`config.mk`:
```
export PLATFORM = asap7
export DESIGN_NAME = instr_encoder
export DESIGN_NICKNAME = d
export VERILOG_FILES = /design/src/rtl/instr_encoder_pkg.sv /design/src/rtl/instr_encoder_pack.sv /design/src/rtl/instr_encoder.sv
export SDC_FILE = /design/constraint.sdc
export NUM_CORES = 1
export LEC_CHECK = 0
export ABC_CLOCK_PERIOD_IN_PS = 561
export BUFFER_PORTS_ARGS = -buffer_cell BUFx4_ASAP7_75t_R
export CORE_MARGIN = 1
export CORE_UTILIZATION = 30
export CORNER = WC
export CTS_CLUSTER_DIAMETER = 25
export CTS_CLUSTER_SIZE = 14
export DETAILED_ROUTE_END_ITERATION = 8
export PLACE_DENSITY = 0.53
export SLEW_MARGIN = 20
export SYNTH_ARGS = -nofsm -noshare
export SYNTH_HDL_FRONTEND = slang
export SYNTH_SLANG_ARGS = --single-unit
```
`constraint.sdc`:
```
# times in ps, capacitances in fF
create_clock -name clk -period 561 [get_ports clk]
set_input_delay 56.1 -clock clk [delete_from_list [all_inputs] [get_ports clk]]
set_output_delay 56.1 -clock clk [all_outputs]
set_load 5 [all_outputs]
```
`src/rtl/instr_encoder_pkg.sv`:
```
// instr_encoder_pkg
//   Shared definitions for the block instruction word: opcode constants,
//   branch classification, field bit positions for both formats and the
//   encoder state type. The decoder imports the same package so the word
//   layout can only change in one place.
package instr_encoder_pkg;

  // Opcode constants
  localparam logic [4:0] BLOCK_INSTR_NOP         = 5'h00;
  localparam logic [4:0] BLOCK_INSTR_ADD         = 5'h01;
  localparam logic [4:0] BLOCK_INSTR_SUB         = 5'h02;
  localparam logic [4:0] BLOCK_INSTR_MUL         = 5'h03;
  localparam logic [4:0] BLOCK_INSTR_MADD        = 5'h04;
  localparam logic [4:0] BLOCK_INSTR_SHL         = 5'h05;
  localparam logic [4:0] BLOCK_INSTR_SHR         = 5'h06;
  localparam logic [4:0] BLOCK_INSTR_MIN         = 5'h07;
  localparam logic [4:0] BLOCK_INSTR_MAX         = 5'h08;
  localparam logic [4:0] BLOCK_INSTR_ABS         = 5'h09;
  localparam logic [4:0] BLOCK_INSTR_DELAY_READ  = 5'h10;
  localparam logic [4:0] BLOCK_INSTR_DELAY_WRITE = 5'h11;
  localparam logic [4:0] BLOCK_INSTR_LUT_READ    = 5'h12;
  localparam logic [4:0] BLOCK_INSTR_MEM_READ    = 5'h14;
  localparam logic [4:0] BLOCK_INSTR_MEM_WRITE   = 5'h15;

  // Common field positions
  localparam int FLD_OP_LSB    = 0;
  localparam int FLD_FMT_BIT   = 5;
  localparam int FLD_SRC_A_LSB = 6;
  localparam int FLD_SRC_B_LSB = 11;

  // Format 0 (arithmetic) field positions
  localparam int F0_SRC_C_LSB     = 16;
  localparam int F0_DEST_LSB      = 21;
  localparam int F0_SHIFT_LSB     = 25;
  localparam int F0_SAT_DIS_BIT   = 30;
  localparam int F0_SHIFT_DIS_BIT = 31;

  // Format 1 (resource) field positions
  localparam int F1_DEST_LSB     = 16;
  localparam int F1_RES_ADDR_LSB = 20;

  typedef enum logic [1:0] {
    BRANCH_ALU,
    BRANCH_DELAY,
    BRANCH_LUT,
    BRANCH_MEM
  } instr_branch_t;

  typedef enum logic [1:0] {
    ST_IDLE,
    ST_LOAD,
    ST_PAD,
    ST_DONE
  } enc_state_t;

  // Anything not in a resource branch is treated as arithmetic.
  function automatic instr_branch_t op_branch(input logic [4:0] op);
    instr_branch_t br;
    case (op)
      BLOCK_INSTR_DELAY_READ,
      BLOCK_INSTR_DELAY_WRITE: br = BRANCH_DELAY;
      BLOCK_INSTR_LUT_READ:    br = BRANCH_LUT;
      BLOCK_INSTR_MEM_READ,
      BLOCK_INSTR_MEM_WRITE:   br = BRANCH_MEM;
      default:                 br = BRANCH_ALU;
    endcase
    return br;
  endfunction

  // Format bit: 1 for resource-branch ops, 0 otherwise.
  function automatic logic op_format(input logic [4:0] op);
    return op_branch(op) != BRANCH_ALU;
  endfunction

endpackage

```
`src/rtl/instr_encoder_pack.sv`:
```
// instr_pack
//   Combinational descriptor-to-word packer. Selects the format from the
//   opcode, places every field at its package-defined position and flags
//   format-1 descriptors whose unused fields are not clean.
//   Ports:
//     op, src_*, src_*_reg, dest, shift, sat_dis, shift_dis, res_addr : descriptor fields
//     word  : packed 32-bit instruction
//     legal : descriptor may be written
module instr_pack
  import instr_encoder_pkg::*;
(
  input  logic [4:0]  op,
  input  logic [3:0]  src_a,
  input  logic [3:0]  src_b,
  input  logic [3:0]  src_c,
  input  logic        src_a_reg,
  input  logic        src_b_reg,
  input  logic        src_c_reg,
  input  logic [3:0]  dest,
  input  logic [4:0]  shift,
  input  logic        sat_dis,
  input  logic        shift_dis,
  input  logic [11:0] res_addr,
  output logic [31:0] word,
  output logic        legal
);

  logic fmt;

  // Format 1 has no room for src_c, shift or sat_dis, and the shift-disable
  // bit is carried implicitly by res_addr[11], so those must agree.
  always_comb begin
    word  = '0;
    legal = 1'b1;
    fmt   = op_format(op);
    word[FLD_OP_LSB +: 5]    = op;
    word[FLD_FMT_BIT]        = fmt;
    word[FLD_SRC_A_LSB +: 5] = {src_a_reg, src_a};
    word[FLD_SRC_B_LSB +: 5] = {src_b_reg, src_b};
    if (fmt) begin
      word[F1_DEST_LSB +: 4]      = dest;
      word[F1_RES_ADDR_LSB +: 12] = res_addr;
      legal = (src_c == 4'd0) && !src_c_reg && (shift == 5'd0) && !sat_dis &&
              (shift_dis == res_addr[11]);
    end else begin
      word[F0_SRC_C_LSB +: 5]   = {src_c_reg, src_c};
      word[F0_DEST_LSB +: 4]    = dest;
      word[F0_SHIFT_LSB +: 5]   = shift;
      word[F0_SAT_DIS_BIT]      = sat_dis;
      word[F0_SHIFT_DIS_BIT]    = shift_dis;
    end
  end

endmodule

```
`src/rtl/instr_encoder.sv`:
```
// instr_encoder
//   Owns the program-load sequence: accepts descriptors while loading, packs
//   them into block instruction words, writes them to consecutive program RAM
//   addresses through a one-word output register, then pads the rest of the
//   memory with PAD_WORD and pulses done.
//   Ports:
//     clk, reset               : clock, synchronous active-high reset
//     load_start, load_end     : sequence control pulses
//     in_valid / in_ready      : descriptor handshake, in_* descriptor fields
//     prog_wr_en/addr/data     : program RAM write port (registered)
//     busy, done               : sequence status
//     prog_len                 : count of real instructions written
//     field_err, overflow      : sticky error flags
//     err_index                : accept index of the first bad descriptor
module instr_encoder
  import instr_encoder_pkg::*;
#(
  parameter int          N_INSTRS = 256,
  parameter int          ADDR_W   = $clog2(N_INSTRS),
  parameter logic [31:0] PAD_WORD = 32'h0
) (
  input  logic              clk,
  input  logic              reset,
  input  logic              load_start,
  input  logic              load_end,
  input  logic              in_valid,
  output logic              in_ready,
  input  logic [4:0]        in_op,
  input  logic [3:0]        in_src_a,
  input  logic [3:0]        in_src_b,
  input  logic [3:0]        in_src_c,
  input  logic              in_src_a_reg,
  input  logic              in_src_b_reg,
  input  logic              in_src_c_reg,
  input  logic [3:0]        in_dest,
  input  logic [4:0]        in_shift,
  input  logic              in_sat_dis,
  input  logic              in_shift_dis,
  input  logic [11:0]       in_res_addr,
  output logic              prog_wr_en,
  output logic [ADDR_W-1:0] prog_wr_addr,
  output logic [31:0]       prog_wr_data,
  output logic              busy,
  output logic              done,
  output logic [ADDR_W:0]   prog_len,
  output logic              field_err,
  output logic              overflow,
  output logic [ADDR_W:0]   err_index
);

  localparam logic [ADDR_W:0] PTR_FULL = (ADDR_W+1)'(N_INSTRS);
  localparam logic [ADDR_W:0] PTR_ONE  = (ADDR_W+1)'(1);

  enc_state_t      state, state_next;
  logic [ADDR_W:0] wr_ptr;
  logic [ADDR_W:0] acc_cnt;
  logic [31:0]     packed_word;
  logic            packed_legal;
  logic            accept;
  logic            is_full;
  logic            real_wr;
  logic            has_err;

  instr_pack u_pack (
    .op        (in_op),
    .src_a     (in_src_a),
    .src_b     (in_src_b),
    .src_c     (in_src_c),
    .src_a_reg (in_src_a_reg),
    .src_b_reg (in_src_b_reg),
    .src_c_reg (in_src_c_reg),
    .dest      (in_dest),
    .shift     (in_shift),
    .sat_dis   (in_sat_dis),
    .shift_dis (in_shift_dis),
    .res_addr  (in_res_addr),
    .word      (packed_word),
    .legal     (packed_legal)
  );

  assign in_ready = (state == ST_LOAD);
  assign busy     = (state != ST_IDLE);
  assign done     = (state == ST_DONE);
  assign accept   = in_valid && in_ready;
  assign is_full  = (wr_ptr == PTR_FULL);
  assign real_wr  = accept && !is_full && packed_legal;
  assign has_err  = field_err || overflow;

  // State register.
  always_ff @(posedge clk) begin
    if (reset) state <= ST_IDLE;
    else       state <= state_next;
  end

  // Next-state logic. load_start restarts from any state and outranks
  // load_end; PAD leaves only once the pointer has reached the end.
  always_comb begin
    state_next = state;
    case (state)
      ST_IDLE: if (load_start) state_next = ST_LOAD;
      ST_LOAD: begin
        if (load_start)    state_next = ST_LOAD;
        else if (load_end) state_next = ST_PAD;
      end
      ST_PAD: begin
        if (load_start)   state_next = ST_LOAD;
        else if (is_full) state_next = ST_DONE;
      end
      ST_DONE: begin
        if (load_start) state_next = ST_LOAD;
        else            state_next = ST_IDLE;
      end
      default: state_next = ST_IDLE;
    endcase
  end

  // Datapath: pointers, the one-word output register and the error flags.
  // When load_end arrives without a real write in the same cycle, the first
  // pad word goes out on that edge so padding follows the stream gap-free.
  always_ff @(posedge clk) begin
    if (reset) begin
      wr_ptr       <= '0;
      acc_cnt      <= '0;
      prog_len     <= '0;
      field_err    <= 1'b0;
      overflow     <= 1'b0;
      err_index    <= '0;
      prog_wr_en   <= 1'b0;
      prog_wr_addr <= '0;
      prog_wr_data <= '0;
    end else begin
      prog_wr_en <= 1'b0;
      if (load_start) begin
        wr_ptr    <= '0;
        acc_cnt   <= '0;
        prog_len  <= '0;
        field_err <= 1'b0;
        overflow  <= 1'b0;
        err_index <= '0;
      end else begin
        case (state)
          ST_LOAD: begin
            if (accept) begin
              if (acc_cnt != '1) acc_cnt <= acc_cnt + PTR_ONE;
              if (is_full) begin
                overflow <= 1'b1;
                if (!has_err) err_index <= acc_cnt;
              end else if (!packed_legal) begin
                field_err <= 1'b1;
                if (!has_err) err_index <= acc_cnt;
              end
            end
            if (real_wr) begin
              prog_wr_en   <= 1'b1;
              prog_wr_addr <= wr_ptr[ADDR_W-1:0];
              prog_wr_data <= packed_word;
              wr_ptr       <= wr_ptr + PTR_ONE;
            end else if (load_end && !is_full) begin
              prog_wr_en   <= 1'b1;
              prog_wr_addr <= wr_ptr[ADDR_W-1:0];
              prog_wr_data <= PAD_WORD;
              wr_ptr       <= wr_ptr + PTR_ONE;
            end
            if (load_end) prog_len <= real_wr ? wr_ptr + PTR_ONE : wr_ptr;
          end
          ST_PAD: begin
            if (!is_full) begin
              prog_wr_en   <= 1'b1;
              prog_wr_addr <= wr_ptr[ADDR_W-1:0];
              prog_wr_data <= PAD_WORD;
              wr_ptr       <= wr_ptr + PTR_ONE;
            end
          end
          default: ;
        endcase
      end
    end
  end

endmodule

```
After elaboration in Yosys (flattened, before gate mapping)
Index checks and enable logic that the tools add are counted.

cells by class
  add/subtract/negate cells = 2
  eq/ne operators = 17
  mux-type cells = 30
  bitwise logic cells = 3
  reduce and logical (&&, ||, !) cells = 29

operators by type and width
  kind                                          number
  2-to-1 mux 32 bit                             3
  one-hot mux 32 bit (2 select lines)           1
  2-to-1 mux 9 bit                              7
  equality test 5 bit (second input constant)   5
  2-to-1 mux 8 bit                              3
  adder 9 x 1 -> 9 bit (second input constant)  2
  one-hot mux 9 bit (2 select lines)            1
  2-to-1 mux 16 bit                             1
  one-hot mux 8 bit (2 select lines)            1
  AND reduction 3 bit                           5
  2-to-1 mux 2 bit                              5
  equality test 9 bit (second input constant)   1
  != test 9 bit (second input constant)         1
  logical AND 1 bit                             8
  one-hot mux 2 bit (4 select lines)            1
  AND reduction 4 bit                           2
  != test 3 bit (second input constant)         2
  one-hot mux 2 bit (3 select lines)            1
  nonzero test 2 bit                            3
  OR reduction 2 bit                            3
  zero test 5 bit                               1
  2-to-1 mux 1 bit                              5
  equality test 2 bit (second input constant)   2
  zero test 4 bit                               1
  other kinds (11)                              16

word-level totals
  register bits = 81
  bits of input ports = 48
  output and inout bits = 64
  word-level logic and storage cells = 91

Depth between registers and ports, before layout
Gate-level depths: netlist of the first run.

  depth after elaboration = 9
  mapped depth = 10
  gate-level depth less buffers = 6

Hierarchy
Synthesis of the first run repeated with hierarchy kept, for this count alone.

second synthesis, totals
  cells, all modules = 503
  area, all modules = 61.746 sq um

modules (own cells, without submodules)
  module         times used  cells an instance  area an instance (sq um)  sequential area each (sq um)
  instr_encoder  1           441                55.768                    23.620
  instr_pack     1           62                 5.978                     0.000

Worst setup path before layout of the first run
OpenSTA, ideal clock, no wires.

  path kind = input-to-reg
  start point = input in_shift[3]
  end point = register err_index[6]
  library setup time = 7.9 ps
  data arrival time = 482.2 ps
  data required time = 553.1 ps
  setup slack = 70.9 ps
  stages on the path = 9
  path buffers = 3
  cells stage by stage = OR4x1 -> OR5x1 -> OA21x2 -> BUFx6f -> OAI21x1 -> BUFx6f -> NAND2x1 -> OA211x2 -> BUFx6f

on the way
  word-level cells in the longest chain between the ends = 7

RTL lines
  element                           line                      source
  from (decl)                       instr_encoder.sv:36       input logic [4:0] in_shift,
  zero test 5 bit                   instr_encoder_pack.sv:43  legal = (src_c == 4'd0) && !src_c_reg && (shift == 5'd0) && !sat_dis &&
  logical AND 1 bit (3 in series)   instr_encoder_pack.sv:43
  2-to-1 mux 1 bit                  instr_encoder_pack.sv:40  if (fmt) begin
  != test 2 x 1 -> 1 bit (no line)  n/a
  AND reduction 3 bit (no line)     n/a
  to (signal assigned)              instr_encoder.sv:147      if (!has_err) err_index <= acc_cnt;
  to (signal assigned)              instr_encoder.sv:150      if (!has_err) err_index <= acc_cnt;
  to (decl)                         instr_encoder.sv:48       output logic [ADDR_W:0] err_index

No other way between the ends.
A chain may end at the register's enable or synchronous reset.

Final worst setup path of the first run
  start point = register wr_ptr[2]
  end point = register prog_len[8]

on the way
  word-level cells in the longest chain between the ends = 5
  elaborated cells on any way between the ends = 6
  classes of those cells = add/sub (1); eq/ne (1); mux (1); reduce/logical (3)

RTL lines
  element                                                                       line                  source
  from (decl)                                                                   instr_encoder.sv:55   logic [ADDR_W:0] wr_ptr;
  from (signal assigned)                                                        instr_encoder.sv:157  wr_ptr <= wr_ptr + PTR_ONE;
  from (signal assigned)                                                        instr_encoder.sv:162  wr_ptr <= wr_ptr + PTR_ONE;
  from (signal assigned)                                                        instr_encoder.sv:171  wr_ptr <= wr_ptr + PTR_ONE;
  parallel branches: the longest is 4 deep, another holds adder 9 x 1 -> 9 bit  n/a
  2-to-1 mux 9 bit (*)                                                          instr_encoder.sv:164  if (load_end) prog_len <= real_wr ? wr_ptr + PTR_ONE : wr_ptr;
  to (signal assigned)                                                          instr_encoder.sv:164
  to (decl)                                                                     instr_encoder.sv:45   output logic [ADDR_W:0] prog_len,

Every way passes the cells marked *.

==> key figures, run 1 <==
Global routing
  – Vias in the first global route: 4068
  – GRT Total Usage: 0.0627
  – Pin count of the biggest net entering global routing: 32
  – Grt total ovfl: 0
  – First-pass GRT wire length: 2060 µm

STA
  – Fmax: 2040 MHz
  – Crit share post-route: 0.872
  – Slew HR: 0.370
  – Slew @ Worst Pin: 202 ps
  – Number of setup violations in the final report: 0
  – Final hold viol count: 0
  – Final min period: 489 ps
  – Unrepaired setup endpoints after global routing: false
  – Fin Clk Skew: 6.28 ps
  – Worst hold slack: 10.1 ps
  – Max Slew Vio Count: 0
  – Sum Neg Setup Slack: 0 ps

Power and ir drop
  – Maximum VDD drop: 1020 µV
  – P per Cell Area: 3900 nW/µm²
  – Static Leakage: 1060 nW
  – Power Total: 275 µW

Clock tree
  – Number of buffers created by CTS: 9
  – Clock input transition at the sequential cells of the worst setup and hold paths: 39 ps
  – Clock tree buffer depth: 2
  – Clock latency on the worst-skew pair: 94 ps
  – Max H-tree Level: 3
  – Root buf cell: BUFx4
  – CTS tree: built
  – # clock sinks: 81
  – Resized Gates After CTS: 0

Route
  – WL/cell: 1.96 µm
  – TritonRoute pass-1 iters: 4
  – Antenna viol nets, final: 0
  – Vias post-DR: 4260
  – Initial DRC count: 94
  – Final wirelength: 1300 µm
  – Post-route DRC: 0
  – Drt via density: 6.43

Synthesis
  – Sequential fraction of the synthesis area: 0.401
  – Area leader, netlist: DFFHQNx1
  – Avg Cell Area, Syn: 0.121 µm²
  – Synthesis-stage register bit count: 81
  – Synth Net Count: 533
  – Cells after Synth: 485
  – Count leader, synth: INVx1
  – Ys async rst share: 0
  – Synth area leaders: DFFHQNx1 (40%), INVx1 (6.2%), AO32x1 (6.1%)
  – Synth Flop Type: DFFHQNx1
  – Post-synth cell types: 33
  – Yosys warning count: 1
  – Top cell type's share of synthesized area: 0.401
  – Top cell types by occurrence after synthesis: INVx1 (83), DFFHQNx1 (81), BUFx2 (40), AO21x1 (34), AO32x1 (31)
  – Cell area after synthesis: 58.8 µm²

Min path
  – Worst hold path class: in -> reg
  – Hold Path Stages: 2

Placement
  – RePlAce Congestion: 0.532
  – HPWL Detailed: 976 µm
  – IO buf count: 111

Critical path
  – Path depth of the worst reg2reg path: 6
  – CP max stage delay: 115 ps
  – Crit-path most repeated cell: OR3x1
  – Critical Path Stages: 6
  – Worst-path fanout max: 7
  – Critical path class: reg -> reg
  – CP Cell Sequence: OR3x1 > OR4x1 > OR3x1 > OR3x1 > XNOR2x2 > AOI21x1
  – Crit. End Element: register
  – CP max-delay cell: DFFHQNx1
  – Crit-path leading delay family: simple AND/OR/NAND/NOR gates
  – CP bufs+invs: 0
  – Critical path startpoint category: register
  – Crit path DAT: 560 ps
  – Critical Path RT: 632 ps

Die
  – I/O pin total: 112
  – Starting density of the core: 0.307
  – Core area: 192 µm²
  – Cell Rows: 51
  – DIE WIDTH: 16.0 µm
  – Die Y: 16.0 µm
  – Die ar.: 256 µm²

Layout
  – Fin util: 0.368
  – Antenna cells: 0
  – Filler cells: 966
  – Area delta synth->final: 20.1%
  – Share of post-route cells with drive strength above 1: 0.421
  – Layout Nets: 604

Run status
  – Status: completed

Flow run
  – Max-cap viol count: 0
[repair_timing]
item                                   in CTS  in global routing
endpoints found under the hold margin       0                 14
setup buffers                               0                  0
hold buffers                                0                 14
[final cells by class]
class / count / area, µm² / area share
clock buffers: 13 / 1.75 / 0.0248
clock inverters: 3 / 0.219 / 0.00310
inverters: 83 / 3.63 / 0.0514
multi-input cells: 245 / 25.2 / 0.356
flip-flops and latches: 81 / 23.6 / 0.334
well taps: 102 / 2.97 / 0.0421
repair buffers: 136 / 13.3 / 0.188
[registers in the layout, indices dropped and copies added, names as in the netlist]
signal	cells
prog_wr_en	1
prog_wr_addr	8
wr_ptr	9
state	2
prog_wr_data	32
overflow	1
err_index	9
acc_cnt	9
prog_len	9
field_err	1
[cells in the final DEF, fill, tap and decap left out, types with 3 or more instances in the layout]
| master | instances |
|---|---|
| OR3x1 | 15 |
| DFFHQNx1 | 81 |
| BUFx4 | 120 |
| AO32x1 | 31 |
| OR2x2 | 6 |
| NAND2x1 | 17 |
| OA211x2 | 20 |
| OA21x2 | 16 |
| AND2x2 | 30 |
| AND3x1 | 15 |
| BUFx2 | 22 |
| INVx3 | 3 |
| BUFx3 | 3 |
| OR5x1 | 4 |
| OAI21x1 | 8 |
| OR4x2 | 3 |
| AOI21x1 | 10 |
| AND4x1 | 6 |
| INVx1 | 83 |
| AO21x1 | 34 |
| NOR2x1 | 10 |
| XNOR2x2 | 5 |
[metal layers]
| metal | track usage | wire length [µm] | up-vias |
|---|---|---|---|
| M2 | 0.134 | 512 | 2226 |
| M6 | 0 | 0 | 0 |
| M3 | 0.110 | 566 | 248 |
| M4 | 0.0434 | 166 | 58 |
| M1 | - | - | 1728 |
| M5 | 0.0226 | 54 | 0 |
| M7 | 0 | 0 | - |
[per-stage QoR]
step,instance area [µm²],instances,setup slack (ps)
floorplan,58.8,485,70.9
global placement,67.6,633,65.6
detailed placement,67.6,633,62.9
CTS,69.6,649,72.7
global route,70.6,663,59.1
finish,70.6,663,71.8
[cells by family (layout without fill, tap and decap cells)]
family | Yosys count | after routing | share of synthesized area
buffers and inverters | 159 | 235 | 0.171
AOI/OAI and AO/OA | 124 | 124 | 0.229
and+or+nand+nor | 115 | 115 | 0.182
DFF | 81 | 81 | 0.401
xor gates and xnor gates | 6 | 6 | 0.0164
[path summary, 6_finish.rpt]
| path | start | endpoint | slack, ps |
|---|---|---|---|
| worst max register to register | wr_ptr[2] | prog_len[8] | 72 |
| worst min-delay path | in_op[3] | prog_wr_data[3] | 10 |
| worst max-delay path | wr_ptr[2] | prog_len[8] | 72 |
| worst min register to register | prog_wr_addr[3] | prog_wr_addr[3] | 78 |
[where the power goes]
group | switching, mW | internal [mW] | total, mW
combinational | 0.0200 | 0.0189 | 0.0397
clock | 0.0480 | 0.0480 | 0.0961
sequential | 0.00156 | 0.138 | 0.139
total | 0.0696 | 0.205 | 0.275
No activity file was read; power rests on OpenSTA's default activity.
==> run 2, diff against run 1 <==
--- a/config.mk
+++ b/config.mk
@@ -5,6 +5,7 @@
 export SDC_FILE = /design/constraint.sdc
 export NUM_CORES = 1
 export LEC_CHECK = 0
+export ABC_AREA = 1
 export ABC_CLOCK_PERIOD_IN_PS = 561
 export BUFFER_PORTS_ARGS = -buffer_cell BUFx4_ASAP7_75t_R
 export CORE_MARGIN = 1
==> run 2 against run 1 <==
Compared with the run above:
- critical path depth rose by 2
- combinational power is 35% higher
- largest cell class unchanged
- routed wire length increased by 3.6%
- first-iteration DRC count fell by 16%
==> key figures, run 2 <==
Global routing
  – Global routing usage on M2: 0.134 (+0.000326)
  – M3 Usage GRT: 0.114 (+0.00367)
  – Vias in the first global route: 4530 (+11%)
  – First-pass GRT wire length: 2170 µm (+5.4%)
  – M4 usage: 0.0252 (-0.0182)
  – GRT Total Usage: 0.0606 (-0.00217)
  – Pin count of the biggest net entering global routing: 40 (+25%)
  – Most Used Layer, Global Route: M2
  – Grt total ovfl: 0 (unchanged)

Critical path
  – Reg2reg start: state[1]
  – Worst-path fanout max: 31 (+24)
  – Crit path DAT: 574 ps (+13 ps)
  – Path depth of the worst reg2reg path: 8 (+2)
  – Flop2flop setup slack: 56 ps (-16 ps)
  – RR Endpoint: prog_wr_data[0]
  – Critical path endpoint: prog_wr_data[0]
  – Critical path startpoint category: register
  – Crit. End Element: register
  – Critical path class: reg -> reg
  – Critical Path RT: 630 ps (-3 ps)
  – Crit. Startpoint: state[1]

Synthesis
  – Avg Cell Area, Syn: 0.119 µm² (-2.0%)
  – Cells after Synth: 535 (+10%)
  – Cell area after synthesis: 63.6 µm² (+8.2%)
  – Sequential fraction of the synthesis area: 0.371 (-0.0303)
  – Count leader, synth: INVx1
  – Area leader, netlist: DFFHQNx1
  – Top cell types by occurrence after synthesis: INVx1 (91), NAND2x1 (86), DFFHQNx1 (81), AOI21x1 (56), NOR2x1 (47)
  – Yosys warning count: 1 (unchanged)
  – Top cell type's share of synthesized area: 0.371 (-0.0303)
  – Ys async rst share: 0 (unchanged)
  – Post-synth cell types: 23 (-30%)
  – Synth area leaders: DFFHQNx1 (37%), NAND2x1 (12%), AOI21x1 (10%)
  – Synth Net Count: 583 (+9.4%)
  – Synthesis-stage register bit count: 81 (unchanged)
  – Synth Flop Type: DFFHQNx1

STA
  – Final min period: 505 ps (+16.0 ps)
  – Number of setup violations in the final report: 0 (unchanged)
  – Crit share post-route: 0.901 (+0.0286)
  – Max Slew Vio Count: 0 (unchanged)
  – Fmax: 1980 MHz (-3.2%)
  – Slew HR: 0.274 (-0.0957)
  – Slew @ Worst Pin: 232 ps (+30.6 ps)
  – Final hold viol count: 0 (unchanged)
  – Unrepaired setup endpoints after global routing: false
  – Fin Clk Skew: 5.91 ps (-0.364 ps)
  – Sum Neg Setup Slack: 0 ps (unchanged)

Clock tree
  – Clock input transition at the sequential cells of the worst setup and hold paths: 42 ps (+3 ps)
  – # clock sinks: 81 (unchanged)
  – Clock tree buffer depth: 2 (unchanged)
  – Number of buffers created by CTS: 9 (unchanged)
  – Resized Gates After CTS: 0 (unchanged)
  – CTS tree: built
  – Post-CTS setup buffers: 0 (unchanged)
  – Root buf cell: BUFx4
  – Clock latency on the worst-skew pair: 96 ps (about the same)
  – CTS Hold Bufs: 0 (unchanged)
  – Max H-tree Level: 3 (unchanged)

Route
  – WL/cell: 1.75 µm (-11%)
  – Vias post-DR: 4545 (+6.7%)
  – Post-route DRC: 0 (unchanged)
  – Initial DRC count: 79 (-16%)
  – Drt via density: 5.92 (-7.9%)
  – TritonRoute pass-1 iters: 4 (unchanged)
  – Final wirelength: 1350 µm (+3.6%)
  – Antenna viol nets, final: 0 (unchanged)

Layout
  – Max reg flops: 32 (unchanged)
  – Commonest cells after routing, fill and taps aside: BUFx4 (120), INVx1 (91), NAND2x1 (86)
  – Share of post-route cells with drive strength above 1: 0.316 (-0.105)
  – Post-route design area: 80.0 µm² (+13%)
  – Commonest non-fill, non-tap cell in the layout: BUFx4
  – Most flops, register: prog_wr_data
  – Area delta synth->final: 25.8%
  – Layout Nets: 705 (+17%)
  – Antenna cells: 0 (unchanged)

Placement
  – Post-place instance area: 76.8 µm² (+13%)
  – IO buf count: 111 (unchanged)
  – HPWL Detailed: 1010 µm (+3.7%)
  – RePlAce Congestion: 0.541 (+1.7%)

Power and ir drop
  – P per Cell Area: 3690 nW/µm² (-5.2%)
  – Power Total: 296 µW (+7.4%)
  – Maximum VDD drop: 881 µV (-14%)
  – Static Leakage: 1130 nW (+6.6%)

Die
  – DIE WIDTH: 16.6 µm (+3.5%)
  – Starting density of the core: 0.306 (-0.000561)
  – I/O pin total: 112 (unchanged)
  – Cell Rows: 53 (+3.9%)
  – Core area: 208 µm² (+8.4%)
  – Die Y: 16.6 µm (+3.5%)
  – Die ar.: 274 µm² (+7.1%)

Run status
  – Status: completed

Flow run
  – Max-cap viol count: 0 (unchanged)

Min path
  – Worst hold path class: in -> reg
==> run 2: cell types whose count changed after synthesis, moves of 16 or more <==
cell and delta:
AOI21x1 +46, BUFx2 -21, AO32x1 -31, BUFx3 -29
OA21x2 +16, NOR2x1 +37, NAND2x1 +69, AND2x2 -17
OA211x2 -20
==> run 2: metrics by stage <==
step | cells | hold WS [ps] | utilization | setup WS [ps]
finish | 768 | 7.30 | 0.385 | 55.8
global route | 768 | 0.319 | 0.385 | 32.4
CTS | 754 | 0.436 | 0.379 | 54.6
detailed placement | 738 | 85.7 | 0.369 | 62.6
global placement | 738 | 85.2 | 0.369 | 68.5
floorplan | 535 | 70.3 | - | 88.4
==> run 2: critical path, stage by stage, from the launching register on <==
cell and delay (ps):
DFFHQNx1 111, AND3x1 80, INVx1 40, AOI21x1 42
NAND2x1 47, NOR2x1 23, BUFx5 77, NAND2x1 31
AOI21x1 20
==> run 2: final cells by class <==
cell class | instances | area (µm²)
sequential | 81 | 23.6
clock inverter | 4 | 0.350
tap | 106 | 3.09
clock buffer | 12 | 1.76
timing repair buffer | 136 | 13.4
multi-input combinational | 337 | 33.8
fill | 1064 | 128
inverter | 92 | 4.04
==> run 2: report_power, final <==
| part | switching (mW) | internal, mW |
|---|---|---|
| Clock | 0.0511 | 0.0513 |
| Combinational | 0.0297 | 0.0228 |
| Sequential | 0.00172 | 0.138 |
| Total | 0.0825 | 0.212 |
==> run 2: how the worst min path moves through the flow <==
| stage | startpoint | endpoint | slack [ps] | cells past startpoint |
|---|---|---|---|---|
| after floorplan | in_src_a_reg | prog_wr_data[10] | 70 | 2 |
| after global placement | acc_cnt[8] | acc_cnt[7] | 85 | 1 |
| after detailed placement | acc_cnt[8] | acc_cnt[7] | 86 | 1 |
| after CTS | in_src_a[0] | prog_wr_data[6] | 0.4 | 3 |
| after global routing | in_op[2] | prog_wr_data[2] | 0.3 | 3 |
| final | in_op[3] | prog_wr_data[3] | 7 | 3 |
==> run 2: cells by family after synthesis <==
group,Yosys count,share of synthesized area
buf+inv,117,0.0981
flops,81,0.371
simple gates,188,0.279
compound gates,141,0.232
xor+xnor,8,0.0202
==> run 2: layer usage <==
layer	share of wire	wire length, µm
M2	0.43	584
M3	0.45	612
M4	0.061	82
M5	0.049	66
M6	0	0
M7	0	0
==> run 3, diff against run 2 <==
--- a/config.mk
+++ b/config.mk
@@ -8,13 +8,15 @@
 export ABC_AREA = 1
 export ABC_CLOCK_PERIOD_IN_PS = 561
 export BUFFER_PORTS_ARGS = -buffer_cell BUFx4_ASAP7_75t_R
+export CELL_PAD_IN_SITES_DETAIL_PLACEMENT = 1
+export CELL_PAD_IN_SITES_GLOBAL_PLACEMENT = 2
 export CORE_MARGIN = 1
 export CORE_UTILIZATION = 30
 export CORNER = WC
 export CTS_CLUSTER_DIAMETER = 25
 export CTS_CLUSTER_SIZE = 14
 export DETAILED_ROUTE_END_ITERATION = 8
-export PLACE_DENSITY = 0.53
+export PLACE_DENSITY = 0.75
 export SLEW_MARGIN = 20
 export SYNTH_ARGS = -nofsm -noshare
 export SYNTH_HDL_FRONTEND = slang
==> run 3 against run 2 <==
Compared with the run above:
- worst hold slack got worse by 0.23 ps
- setup slack gained 13 ps
- global-route usage grew 0.36 points
- sequential share of layout area is essentially flat
- final cell count down 0.39%
- sequential power barely moved
- via count shrank 0.64%
- non-clock buffer count shrank 3
- clock skew shrank 0.24 ps
- design area increased by 0.13%
- critical path depth is 1 higher
- routed wire length rose by 4.9%
- largest cell class unchanged
- largest power group unchanged
==> key figures, run 3 (synthesis results as in run 2) <==
STA
  – Final min period: 492 ps (-13.5 ps)
  – Fmax: 2030 MHz (+2.7%)
  – Number of setup violations in the final report: 0 (unchanged)
  – Final hold viol count: 0 (unchanged)
  – Fin Clk Skew: 5.67 ps (-0.242 ps)
  – Crit share post-route: 0.877 (-0.0240)
  – Max Slew Vio Count: 0 (unchanged)
  – Slew HR: 0.291 (+0.0174)
  – Slew @ Worst Pin: 227 ps (-5.56 ps)
  – Unrepaired setup endpoints after global routing: false
  – Sum Neg Setup Slack: 0 ps (unchanged)

Clock tree
  – Max H-tree Level: 3 (unchanged)
  – Post-CTS setup buffers: 0 (unchanged)
  – Resized Gates After CTS: 0 (unchanged)
  – CTS Hold Bufs: 0 (unchanged)
  – CTS tree: built
  – Number of buffers created by CTS: 9 (unchanged)
  – Clock tree buffer depth: 2 (unchanged)
  – # clock sinks: 81 (unchanged)
  – Clock latency on the worst-skew pair: 94 ps (about the same)
  – Root buf cell: BUFx4
  – Clock input transition at the sequential cells of the worst setup and hold paths: 38 ps (-4 ps)

Die
  – Die Y: 16.6 µm (unchanged)
  – Die ar.: 274 µm² (unchanged)
  – Starting density of the core: 0.306 (unchanged)
  – DIE WIDTH: 16.6 µm (unchanged)
  – Core area: 208 µm² (unchanged)
  – I/O pin total: 112 (unchanged)
  – Cell Rows: 53 (unchanged)

Route
  – Drt via density: 5.90 (-0.25%)
  – Antenna viol nets, final: 0 (unchanged)
  – Vias post-DR: 4516 (-0.64%)
  – WL/cell: 1.85 µm (+5.3%)
  – TritonRoute pass-1 iters: 4 (unchanged)
  – Initial DRC count: 98 (+24%)
  – Final wirelength: 1410 µm (+4.9%)
  – Post-route DRC: 0 (unchanged)

Critical path
  – Path depth of the worst reg2reg path: 9 (+1)
  – Crit-path leading delay family: buffers and inverters
  – RR Endpoint: prog_wr_data[29]
  – CP max-delay cell: DFFHQNx1
  – Crit path DAT: 563 ps (-11 ps)
  – Critical path class: reg -> reg
  – Critical path startpoint category: register
  – CP bufs+invs: 3 (+1)
  – CP Cell Sequence: INVx1 > AND3x1 > INVx1 > OAI21x1 > OAI21x1 > NAND2x2 > BUFx5 > NAND2x1 > AOI21x1
  – CP max stage delay: 103 ps (-8 ps)
  – Crit. End Element: register
  – Critical Path RT: 632 ps (+3 ps)
  – Reg2reg start: wr_ptr[8]
  – Worst-path fanout max: 30 (-3.2%)
  – Flop2flop setup slack: 69 ps (+13 ps)

Power and ir drop
  – Maximum VDD drop: 1030 µV (+16%)
  – Static Leakage: 1140 nW (+0.60%)
  – P per Cell Area: 3830 nW/µm² (+3.8%)

Global routing
  – GRT Total Usage: 0.0642 (+0.00360)
  – First-pass GRT wire length: 2290 µm (+5.4%)
  – Pin count of the biggest net entering global routing: 32 (-20%)
  – Vias in the first global route: 4624 (+2.1%)
  – Grt total ovfl: 0 (unchanged)

Layout
  – Most flops, register: prog_wr_data
  – Commonest non-fill, non-tap cell in the layout: BUFx4
  – Antenna cells: 0 (unchanged)
  – Layout Nets: 702 (-0.43%)
  – Multi-input gate area: 33.8 µm² (unchanged)
  – Storage cell area: 23.6 µm² (unchanged)
  – Share of post-route cells with drive strength above 1: 0.313 (-0.00312)
  – Commonest cells after routing, fill and taps aside: BUFx4 (120), INVx1 (91), NAND2x1 (86)
  – Fin util: 0.386 (+0.000491)
  – Max reg flops: 32 (unchanged)
  – Filler cells: 1309 (+23%)
  – Area delta synth->final: 26.0%

Min path
  – Hold EP: prog_wr_data[7]
  – Hold Startpoint: in_src_a[1]
  – Hold Path Stages: 3 (unchanged)
  – Worst hold path class: in -> reg

Placement
  – HPWL Detailed: 1100 µm (+8.3%)
  – IO buf count: 111 (unchanged)
  – RePlAce Congestion: 0.557 (+2.9%)

Run status
  – Status: completed

Flow run
  – Max-cap viol count: 0 (unchanged)
run 3: changes by cell type in the layout (fill, tap and decap cells not counted):
cell	change
BUFx2	-2
BUFx24	+1
BUFx4f	+2
BUFx6f	-1
INVx3	-1
INVx5	-2
run 3: where the power goes:
| part | internal (mW) | switching, mW | total (mW) |
|---|---|---|---|
| Combinational | 0.0225 | 0.0298 | 0.0531 |
| Clock | 0.0666 | 0.0477 | 0.114 |
| Sequential | 0.138 | 0.00159 | 0.140 |
run 3: worst min-delay path: stages:
cell and delay (ps):
BUFx4 34, NAND2x1 19, AOI21x1 16
run 3: cell type report:
type / count / area share
clock buffer: 15 / 0.0298
clock inverter: 1 / 0.000910
inverter: 92 / 0.0504
multi-input combinational: 337 / 0.421
sequential: 81 / 0.295
tap: 106 / 0.0386
timing repair buffer: 133 / 0.164
run 3: through the flow:
step | power (mW) | hold slack [ps] | std cells | area, µm² | setup slack (ps)
after floorplan | 0.183 | 70.3 | 535 | 63.6 | 88.4
after global placement | 0.198 | 85.2 | 741 | 77.0 | 71.8
after detailed placement | 0.198 | 85.8 | 741 | 77.0 | 67.5
after CTS | 0.310 | 2.21 | 757 | 79.4 | 66.7
after global routing | 0.317 | 2.67 | 765 | 80.1 | 41.7
final | 0.307 | 7.07 | 765 | 80.1 | 69.3
run 3: how the worst max path moves through the flow:
stage,from,end,depth (start not counted)
after floorplan,state[0],prog_wr_data[0],9
after global placement,in_op[4],wr_ptr[0],10
after detailed placement,in_op[4],wr_ptr[0],10
after CTS,wr_ptr[8],prog_wr_data[11],9
after global routing,wr_ptr[8],prog_wr_addr[7],9
final,wr_ptr[8],prog_wr_data[29],9
run 3: metal layers:
layer,up-vias,wire length [µm],global-route usage
M6,0,0,0
M4,65,105,0.0291
M1,1911,-,-
M3,162,644,0.120
M2,2378,599,0.141
M5,0,64,0.0256
M7,-,0,0
